--- src/rtl/instr_fetch_if.sv ---
// Bus between the instruction fetch unit, its instruction memory port,
// the execute-stage redirect and the downstream decode handshake.
interface instr_fetch_if #(
  parameter int n = 8
);
  logic [n-1:0] mem_rd_addr1;
  logic [n-1:0] mem_rd_data1;
  logic         redirect_valid;
  logic [n-1:0] redirect_pc;
  logic         out_valid;
  logic         out_ready;
  logic [n-1:0] out_ir;
  logic [n-1:0] out_imm;
  logic         out_has_imm;
  logic [n-1:0] out_pc;

  // Fetch unit side
  modport master (
    output mem_rd_addr1,
    input  mem_rd_data1,
    input  redirect_valid,
    input  redirect_pc,
    output out_valid,
    input  out_ready,
    output out_ir,
    output out_imm,
    output out_has_imm,
    output out_pc
  );

  // Memory, execute and decode side
  modport slave (
    input  mem_rd_addr1,
    output mem_rd_data1,
    output redirect_valid,
    output redirect_pc,
    input  out_valid,
    output out_ready,
    input  out_ir,
    input  out_imm,
    input  out_has_imm,
    input  out_pc
  );
endinterface

--- src/rtl/instr_fetch.sv ---
// Byte-serial instruction fetch: assembles one- and two-byte instructions
// into packets and queues them in a 2-entry FIFO for decode.
module instr_fetch #(
  parameter int n = 8
) (
  input  logic           clk,
  input  logic           reset,
  instr_fetch_if.master  bus
);

  localparam logic [0:0] S_OP  = 1'b0;
  localparam logic [0:0] S_IMM = 1'b1;

  logic [0:0]   r_state;
  logic [n-1:0] r_pc;
  logic [n-1:0] r_stageIr;
  logic [n-1:0] r_stagePc;
  logic         r_head;
  logic [1:0]   r_count;

  logic [n-1:0] r_fifoIr  [2];
  logic [n-1:0] r_fifoImm [2];
  logic [n-1:0] r_fifoPc  [2];
  logic         r_fifoHas [2];

  logic [2:0]   w_opcode;
  logic         w_twoByte;
  logic         w_pop;
  logic         w_pushOk;
  logic         w_push;
  logic         w_stage;
  logic         w_tail;
  logic [n-1:0] w_pushIr;
  logic [n-1:0] w_pushImm;
  logic         w_pushHas;
  logic [n-1:0] w_pushPc;

  assign w_opcode  = bus.mem_rd_data1[n-1 -: 3];
  assign w_twoByte = (w_opcode != 3'b000) && (w_opcode != 3'b010) && (w_opcode != 3'b100);

  assign w_pop    = bus.out_valid && bus.out_ready;
  assign w_pushOk = (r_count != 2'd2) || w_pop;

  // Latching the opcode of a two-byte instruction never needs queue space.
  assign w_push  = !bus.redirect_valid && w_pushOk && ((r_state == S_IMM) || !w_twoByte);
  assign w_stage = !bus.redirect_valid && (r_state == S_OP) && w_twoByte;
  assign w_tail  = r_head ^ r_count[0];

  always_comb begin
    w_pushIr  = bus.mem_rd_data1;
    w_pushImm = '0;
    w_pushHas = 1'b0;
    w_pushPc  = r_pc;
    if (r_state == S_IMM) begin
      w_pushIr  = r_stageIr;
      w_pushImm = bus.mem_rd_data1;
      w_pushHas = 1'b1;
      w_pushPc  = r_stagePc;
    end
  end

  always_ff @(posedge clk) begin
    if (reset) begin
      r_state   <= S_OP;
      r_pc      <= '0;
      r_stageIr <= '0;
      r_stagePc <= '0;
      r_head    <= 1'b0;
      r_count   <= 2'd0;
    end else if (bus.redirect_valid) begin
      r_state   <= S_OP;
      r_pc      <= bus.redirect_pc;
      r_stageIr <= '0;
      r_stagePc <= '0;
      r_head    <= 1'b0;
      r_count   <= 2'd0;
    end else begin
      if (w_stage) begin
        r_stageIr <= bus.mem_rd_data1;
        r_stagePc <= r_pc;
        r_state   <= S_IMM;
        r_pc      <= r_pc + 1'b1;
      end else if (w_push) begin
        r_state <= S_OP;
        r_pc    <= r_pc + 1'b1;
      end
      if (w_pop) begin
        r_head <= ~r_head;
      end
      case ({w_push, w_pop})
        2'b10:   r_count <= r_count + 2'd1;
        2'b01:   r_count <= r_count - 2'd1;
        default: r_count <= r_count;
      endcase
    end
  end

  // On push-with-pop at full, the tail slot is the head being vacated.
  always_ff @(posedge clk) begin
    if (w_push) begin
      r_fifoIr[w_tail]  <= w_pushIr;
      r_fifoImm[w_tail] <= w_pushImm;
      r_fifoHas[w_tail] <= w_pushHas;
      r_fifoPc[w_tail]  <= w_pushPc;
    end
  end

  assign bus.mem_rd_addr1 = r_pc;
  assign bus.out_valid    = (r_count != 2'd0);
  assign bus.out_ir       = bus.out_valid ? r_fifoIr[r_head]  : '0;
  assign bus.out_imm      = bus.out_valid ? r_fifoImm[r_head] : '0;
  assign bus.out_has_imm  = bus.out_valid ? r_fifoHas[r_head] : 1'b0;
  assign bus.out_pc       = bus.out_valid ? r_fifoPc[r_head]  : '0;

endmodule

--- src/flat_wrapper.sv ---
// flat-port wrapper written by rule: the top's interface ports become plain ports
module instr_fetch_flat 
#(
  parameter int n = 8
)
  (clk, reset, bus_mem_rd_addr1, bus_mem_rd_data1, bus_redirect_valid, bus_redirect_pc, bus_out_valid, bus_out_ready, bus_out_ir, bus_out_imm, bus_out_has_imm, bus_out_pc);
  instr_fetch_if #(.n(n)) bus_i ();
  input  logic clk;
  input  logic reset;
  output wire logic [$bits(bus_i.mem_rd_addr1)-1:0] bus_mem_rd_addr1;
  input wire logic [$bits(bus_i.mem_rd_data1)-1:0] bus_mem_rd_data1;
  input wire logic [$bits(bus_i.redirect_valid)-1:0] bus_redirect_valid;
  input wire logic [$bits(bus_i.redirect_pc)-1:0] bus_redirect_pc;
  output wire logic [$bits(bus_i.out_valid)-1:0] bus_out_valid;
  input wire logic [$bits(bus_i.out_ready)-1:0] bus_out_ready;
  output wire logic [$bits(bus_i.out_ir)-1:0] bus_out_ir;
  output wire logic [$bits(bus_i.out_imm)-1:0] bus_out_imm;
  output wire logic [$bits(bus_i.out_has_imm)-1:0] bus_out_has_imm;
  output wire logic [$bits(bus_i.out_pc)-1:0] bus_out_pc;
  assign bus_mem_rd_addr1 = bus_i.mem_rd_addr1;
  assign bus_i.mem_rd_data1 = bus_mem_rd_data1;
  assign bus_i.redirect_valid = bus_redirect_valid;
  assign bus_i.redirect_pc = bus_redirect_pc;
  assign bus_out_valid = bus_i.out_valid;
  assign bus_i.out_ready = bus_out_ready;
  assign bus_out_ir = bus_i.out_ir;
  assign bus_out_imm = bus_i.out_imm;
  assign bus_out_has_imm = bus_i.out_has_imm;
  assign bus_out_pc = bus_i.out_pc;
  instr_fetch #(.n(n)) u_core (.clk(clk), .reset(reset), .bus(bus_i));
endmodule
--- config.mk ---
export PLATFORM = asap7
export DESIGN_NAME = instr_fetch_flat
export DESIGN_NICKNAME = d
export VERILOG_FILES = /design/src/rtl/instr_fetch_if.sv /design/src/rtl/instr_fetch.sv /design/src/flat_wrapper.sv
export SDC_FILE = /design/constraint.sdc
export NUM_CORES = 1
export LEC_CHECK = 0
export BUFFER_PORTS_ARGS = -buffer_cell BUFx2_ASAP7_75t_R
export CAP_MARGIN = 40
export CORE_MARGIN = 0.75
export CORE_UTILIZATION = 50
export CORNER = TC
export CTS_CLUSTER_SIZE = 40
export DETAILED_ROUTE_END_ITERATION = 10
export PLACE_DENSITY_LB_ADDON = 0.08
export REMOVE_ABC_BUFFERS = 1
export SKIP_LAST_GASP = 1
export SLEW_MARGIN = 20
export SYNTH_ARGS = -nofsm -noshare
export SYNTH_HDL_FRONTEND = slang
export SYNTH_SLANG_ARGS = --single-unit
--- constraint.sdc ---
# times in ps, capacitances in fF
create_clock -name clk -period 310 [get_ports clk]
set_clock_uncertainty 20 [all_clocks]
set_input_delay 62 -clock clk [delete_from_list [all_inputs] [get_ports clk]]
set_output_delay 62 -clock clk [all_outputs]
set_load 10 [all_outputs]
# Yosys cells after proc, flatten, opt, wreduce, memory -nomap -nowiden
# Memories as Yosys holds them, arrays and structs flattened. A register that Yosys moved wholly into a read port is not among the register bits.
# Cells that the tools add are included.
# op_classes
muxes	24
n_reduce_logical	17
eq_ne	5
n_bitwise	3
n_addsub	3
# ops
operator	n
2-to-1 mux 8 bit	9
2-to-1 mux 1 bit	14
adder 8 x 1 -> 8 bit, second input constant	1
logical AND 1 bit	7
nonzero test 2 bit	3
nonzero test 3 bit	2
case mux 2 bit (2 select lines)	1
inequality test 3 x 2 -> 1 bit, second input constant	1
inequality test 3 bit, second input constant	1
adder 2 x 1 -> 2 bit, second input constant	1
== test 2 x 1 -> 1 bit, second input constant	1
== test 2 bit, second input constant	1
zero test 1 bit	2
logical OR 1 bit	2
inequality test 2 bit, second input constant	1
NOT 1 bit	2
OR reduction 2 bit	1
subtractor 2 x 1 -> 2 bit, second input constant	1
bitwise XOR 1 bit	1
# totals
n_memories	4
out_inout_bits	34
wordCells	62
mem_bits_rw	50
input_bits	20
register_bits	28
# mem_list
name	words	word_bits	rd	rd_ports_with_merged_regs	wr	line_no	source
u_core.r_fifoImm	2	8	1	1	1	instr_fetch.sv:22	logic [n-1:0] r_fifoImm [2];
u_core.r_fifoIr	2	8	1	1	1	instr_fetch.sv:21	logic [n-1:0] r_fifoIr [2];
u_core.r_fifoPc	2	8	1	1	1	instr_fetch.sv:23	logic [n-1:0] r_fifoPc [2];
u_core.r_fifoHas	2	1	1	1	1	instr_fetch.sv:24	logic r_fifoHas [2];

# Longest topological paths before layout
# Gate-level depths: netlist (run 1).
# logic_depth
depth_word	9
depth_mapped	7
depth_no_buf	4

# Least setup slack after synthesis (run 1)
# Ideal clock, no wire load.
# synth_timing
kind	register to output
from	register u_core.r_count[0]
to	output bus_out_imm[5]
path_slack_ps	29.1
arrival_time_ps	198.9
stages_incl_launch_ff	4
path_buffers	1
path_cell_list	DFFHQNx1 -> NAND2x1 -> BUFx2 -> OA211x2
# synth_via
elab_chain_len	2
# synth_rtl
element	line_no	source
from (decl)	instr_fetch.sv:19	logic [1:0] r_count;
from (signal assigned)	instr_fetch.sv:91	2'b10: r_count <= r_count + 2'd1;
from (signal assigned)	instr_fetch.sv:92	2'b01: r_count <= r_count - 2'd1;
from (signal assigned)	instr_fetch.sv:93	default: r_count <= r_count;
nonzero test 2 bit	instr_fetch.sv:109	assign bus.out_valid = (r_count != 2'd0);
via bus_out_valid	flat_wrapper.sv:14	output wire logic [$bits(bus_i.out_valid)-1:0] bus_out_valid;
2-to-1 mux 8 bit	instr_fetch.sv:111	assign bus.out_imm = bus.out_valid ? r_fifoImm[r_head] : '0;
to (decl)	flat_wrapper.sv:17	output wire logic [$bits(bus_i.out_imm)-1:0] bus_out_imm;
# The timed path passes the listed nets, and every way through them passes these cells.

==> results of run 1 <==
[critical path, stage by stage (launching register included)]
cell and delay (ps):
DFFHQNx2 59, BUFx6f 26, BUFx6f 25, NAND2x1 9, OA211x2 38, BUFx6f 24
[synthesized netlist by cell type (19+ instances only)]
master	number	area, µm²
OA211x2	40	4.67
OR3x1	20	1.75
INVx1	51	2.23
OA21x2	24	2.45
BUFx2	28	2.04
NAND2x1	46	4.02
AO21x1	24	2.10
DFFHQNx1	79	23.0
OAI21x1	35	4.08
AND2x2	19	1.66
AOI21x1	20	2.33
OR4x1	22	2.25
[report_power, final]
part,total (mW),internal [mW],switching (mW),leakage (nW)
combinational,0.204,0.0981,0.106,49.7
clock,0.183,0.0841,0.0991,1.79
sequential,0.429,0.387,0.0421,18.0
[timing repair]
action | in CTS | in global routing
setup buffers | 3 | 0
pin swaps | 16 | 3
gates cloned | 4 | 0
endpoints found under the setup margin | 26 | 27
gates resized for setup | 94 | 6
[metal layers]
metal | wire, µm | vias to the layer above | GRT usage
M6 | 0 | 0 | 0
M3 | 607 | 242 | 0.207
M1 | - | 1716 | -
M4 | 97 | 45 | 0.0217
M5 | 36 | 0 | 0.0332
M2 | 487 | 2415 | 0.237
M7 | 0 | - | 0
[path summary, 6_finish.rpt]
kind | depth (start not counted) | from | endpoint
worst max-delay path | 5 | flip-flop | bus_out_imm[0]
worst min-delay path | 3 | bus_redirect_pc[5] | u_core.bus.mem_rd_addr1[5]
worst max register to register | 4 | u_core.r_state | u_core.bus.mem_rd_addr1[3]
worst min register to register | 1 | u_core.r_fifoPc[1][3] | u_core.r_fifoPc[1][3]
[sequential cells by signal, summed over array words and instances (netlist names), 2 cells and up, named ones only]
signal and count:
u_core.r_stageIr 8, u_core.r_stagePc 8, u_core.bus.mem_rd_addr1 8, u_core.r_fifoHas 2, u_core.r_fifoPc 16, u_core.r_count 2
u_core.r_fifoImm 16, u_core.r_fifoIr 16
[area by class of cell]
type,instances,share of cell area
clock buffers,15,0.0220
repair buffers,85,0.142
multi-input cells,290,0.440
flip-flops and latches,79,0.331
well taps,78,0.0326
inverters,51,0.0320
[cell families after synthesis]
logic type | Yosys count
compound gates | 160
xor+xnor | 2
buf+inv | 92
flops | 79
simple gates | 128
[through the flow]
step | hold WS, ps | std cells | area [µm²] | setup WS, ps
after floorplan | 30.2 | 420 | 55.3 | -229
after global placement | 31.0 | 576 | 64.3 | 16.4
after detailed placement | 31.6 | 576 | 64.3 | 14.2
after CTS | 7.59 | 598 | 69.5 | -20.6
after global routing | 5.63 | 598 | 69.7 | -31.2
final | 8.18 | 598 | 69.7 | -21.6
==> impl_metrics.py, run 1 <==
metrics = {
    "logic_synthesis": {
        "synth_warnings": 1,
        "synthesis.area_um2": 59.0,
        "netlist_instances": 461,
        "synthAdderAreaFrac": 0,
        "synthArstFlopShare": 0,
        "synth_area_per_cell_um2": 0.128,
        "synth_cell_type_count": 28,
        "synth_compound_area_frac": 0.304,
        "synth-main-ff-cell": "DFFHQNx1",
        "ys_seq_area_frac": 0.391,
        "ys_seq_elements": 79,
        "synth_comb_area_leader": "compound AO/OA/AOI/OAI gates",
        "synthSimpleGateAreaFrac": 0.200,
        "synth_xor_area_frac": 0.00544,
    },
    "floorplan": {
        "fp.dieH_um": 12.4,
        "io_pins": 54,
        "rows": 39,
        "core_area_um2": 114,
        "die_w_um": 12.4,
        "dieArea_um2": 153,
        "initial_core_util": 0.518,
    },
    "grt": {
        "grt_max_degree": 40,
        "overflow": 0,
        "grt_pass1_wl_um": 1980,
        "grt_pass1_vias": 4161,
        "track_usage": 0.102,
    },
    "timing": {
        "drv_slew": 0,
        "slew_headroom": 0.738,
        "tightest_slew_ps": 83.8,
        "maxClockFrequency_mhz": 3020,
        "post-route-period-util": 1.07,
        "fin_ws_ps": -21.6,
        "layout_min_cycle_time_ps": 332,
        "rsz0062_at_grt": "yes",
        "setup_tns_ps": -503,
        "hold_viol": 0,
        "setup_violations": 25,
    },
    "finish": {
        "register_area_um2": 23.1,
        "diodes": 0,
        "multiInputGateArea_um2": 30.6,
        "fill_cells": 617,
        "areaGrowthSynthToFinish_pct": 18.2,
        "final_cell_mix": "DFFHQNx1 (76), INVx1 (51), OA211x2 (40)",
        "layout_commonest_cell": "DFFHQNx1",
        "final_nets": 536,
        "fin_util": 0.613,
        "drive_above_1_share": 0.392,
    },
    "detailed_routing": {
        "finalWirelength_um": 1230,
        "drtPass1Iterations": 3,
        "drtIter0Drc": 95,
        "vias_per_cell": 7.39,
        "remaining_drc_errors": 0,
        "wire_per_inst_um": 2.06,
        "vias": 4418,
        "postRouteAntennaNets": 0,
    },
    "min_path": {
        "min_path_type": "in2reg",
    },
    "run": {
        "drv_cap": 0,
    },
    "place": {
        "io_buffers": 53,
        "dp_hpwl_um": 791,
        "gp_congestion": 0.566,
    },
    "power": {
        "leakage_nw": 69.5,
        "ir_drop_mv": 5.14,
        "power.density_nw_per_um2": 11700,
        "fin_total_pwr_mw": 0.817,
    },
    "setup_path": {
        "worstPathArrival_ps": 250,
        "rrSetupSlack_ps": 28,
        "endpoint_kind": "primary output",
        "critPathLaunchType": "flip-flop",
        "worst_ep_required_time_ps": 228,
        "critPathMaxFanout": 6,
        "path_class": "reg2out",
    },
    "clocking": {
        "cts_root_buffer": "BUFx4",
        "cts_tree": "done",
        "numCtsBuffers": 9,
        "cts.htree.levels": 3,
        "hold_buffers": 0,
        "cts_buffer_depth": 2,
        "clkTransAtPathRegs_ps": 23,
        "cts.sinks": 79,
        "insertion_delay_ps": 63,
    },
    "outcome": {
        "violations": "negative setup slack",
        "outcome": "complete, but fails checks",
    },
}
No activity file was read; power rests on OpenSTA's default activity.
==> run 2, diff against run 1 <==
- CORE_MARGIN: 0.75 -> default
- SETUP_SLACK_MARGIN: default -> 30.0
==> run 2 against run 1 <==
  * The flow still finishes with violations (negative setup slack)
  * Hold slack worse by 1.0 ps
  * Wire length is 1.1% higher
  * Cell count is 2.5% higher
  * Sequential power is 1% lower
  * Clock-buffer cell count is 1 lower
  * Non-clock buffer count is 13 higher
  * Power is 0.25% higher
  * Flip-flop and latch count stayed put
  * Utilization is 0.59 points lower
  * Largest cell class unchanged
  * Critical endpoint is now bus_out_pc[5]
  * First-iteration DRC count is 16% lower
  * Global-route usage is 1.0 points lower
==> impl_metrics.py, run 2 (synthesis gave the netlist of run 1 again) <==
metrics = {
    "outcome": {
        "violations": "negative setup slack",
        "outcome": "complete, but fails checks",
    },
    "setup_path": {
        "endpoint_kind": "primary output",
        "critPathMaxFanout": 50,
        "worst_path_max_delay_cell": "DFFHQNx2",
        "path_cells": "BUFx16f -> NAND2x1 -> OA211x2 -> BUFx3",
        "path_buf_inv": 2,
        "rrSetupSlack_ps": 38,
        "cpLargestDelayFamily": "flip-flops",
        "reg2reg_depth": 4,
        "path_class": "reg2out",
        "critPathLaunchType": "flip-flop",
        "timing.rr.end": "u_core.bus.mem_rd_addr1[7]",
        "worstPathArrival_ps": 253,
        "worst_ep_required_time_ps": 228,
        "crit_path_max_incr_delay_ps": 64,
        "r2r-start": "u_core.r_state",
    },
    "timing": {
        "drv_slew": 0,
        "fin_ws_ps": -24.6,
        "setup_violations": 25,
        "layout_min_cycle_time_ps": 335,
        "hold_ws_ps": 7.18,
        "post-route-period-util": 1.08,
        "setup_tns_ps": -522,
        "rsz0062_at_grt": "yes",
        "hold_viol": 0,
        "maxClockFrequency_mhz": 2990,
        "slew_headroom": 0.719,
        "tightest_slew_ps": 90.0,
    },
    "power": {
        "leakage_nw": 65.2,
        "power.density_nw_per_um2": 11900,
        "ir_drop_mv": 5.50,
    },
    "place": {
        "preCtsSetupSlack_ps": 17.8,
        "io_buffers": 53,
        "gp_congestion": 0.558,
        "dp_hpwl_um": 808,
    },
    "floorplan": {
        "fp.dieH_um": 12.9,
        "initial_core_util": 0.518,
        "rows": 39,
        "dieArea_um2": 165,
        "die_w_um": 12.9,
        "core_area_um2": 114,
        "io_pins": 54,
    },
    "detailed_routing": {
        "finalWirelength_um": 1240,
        "postRouteAntennaNets": 0,
        "remaining_drc_errors": 0,
        "drtPass1Iterations": 4,
        "wl_m4_um": 105,
        "drtIter0Drc": 80,
        "wl_m3_um": 603,
        "vias_per_cell": 7.18,
        "vias": 4400,
        "wire_per_inst_um": 2.03,
        "m2_length_um": 497,
    },
    "min_path": {
        "hold_depth": 3,
        "hp-start": "bus_redirect_pc[5]",
        "min_path_type": "in2reg",
        "holdPathEnd": "u_core.bus.mem_rd_addr1[5]",
    },
    "clocking": {
        "insertion_delay_ps": 64,
        "cts_root_buffer": "BUFx4",
        "clkTransAtPathRegs_ps": 25,
        "cts.htree.levels": 3,
        "numCtsBuffers": 9,
        "cts_buffer_depth": 2,
        "cts.sinks": 79,
        "cts_tree": "done",
    },
    "finish": {
        "fin_util": 0.607,
        "diodes": 0,
        "largestRegisters": "u_core.r_fifoImm: 16 flops, u_core.r_fifoIr: 16 flops, u_core.r_fifoPc: 16 flops",
        "final_cell_mix": "DFFHQNx1 (73), BUFx3 (59), INVx1 (49)",
        "drive_above_1_share": 0.406,
        "final_nets": 550,
        "layout_commonest_cell": "DFFHQNx1",
        "areaGrowthSynthToFinish_pct": 17.1,
    },
    "grt": {
        "overflow": 0,
        "grt_max_degree": 51,
        "grt_pass1_wl_um": 1950,
        "grt_pass1_vias": 4115,
        "track_usage": 0.0923,
    },
    "run": {
        "drv_cap": 0,
    },
}
==> run 2: cell count changes in the layout (fill, tap and decap cells not counted), sizes merged <==
cell   before  now
BUF       100  112
INV        51   53
AO221       1    2
==> run 2: cell type report <==
class / count / area [µm²]
fillers: 637 / 44.7
clock buffers: 14 / 1.46
repair buffers: 98 / 9.36
clock inverters: 2 / 0.146
multi-input cells: 291 / 30.4
well taps: 78 / 2.27
inverters: 51 / 2.26
flip-flops and latches: 79 / 23.1
==> run 2: routing by layer <==
metal	vias to the layer above	track usage	share of wire
M6	0	0	0
M2	2375	0.213	0.40
M3	226	0.183	0.49
M5	0	0.0317	0.030
M7	-	0	0
M4	50	0.0230	0.084
M1	1749	-	-
==> run 2: worst register-to-register path, stage delays in order (launching register included) <==
cell,delay [ps]
DFFHQNx1,69
BUFx3,43
AOI21x1,60
AND3x1,40
OA31x2,29
==> run 2: where the power goes <==
group	total [mW]	switching (mW)	internal (mW)
logic	0.208	0.110	0.0981
clock network	0.186	0.105	0.0814
registers	0.424	0.0373	0.387
total	0.819	0.252	0.567
==> run 2: metrics by stage <==
stage,cell area [µm²],power (mW),cells
floorplan,55.3,0.593,420
global placement,64.6,0.632,580
detailed placement,64.6,0.634,580
CTS,67.8,0.816,605
global route,69.0,0.845,613
finish,69.0,0.819,613
==> run 2: what timing repair did <==
| item | 4_1_cts | 5_1_grt |
|---|---|---|
| setup endpoints to repair | 33 | 85 |
| setup buffers | 8 | 5 |
| gates cloned | 1 | 3 |
| pin swaps | 0 | 10 |
| gates resized for setup | 45 | 16 |
| hold buffers | 0 | 0 |
==> run 2: how the worst max path moves through the flow <==
stage | to | slack (ps) | cells past startpoint
floorplan | u_core.r_fifoHas[1] | -229 | 3
global placement | u_core.r_fifoImm[0][1] | 21 | 6
detailed placement | u_core.r_fifoImm[0][1] | 18 | 6
CTS | bus_out_pc[5] | -22 | 4
global route | bus_out_pc[7] | -34 | 4
finish | bus_out_pc[5] | -25 | 4
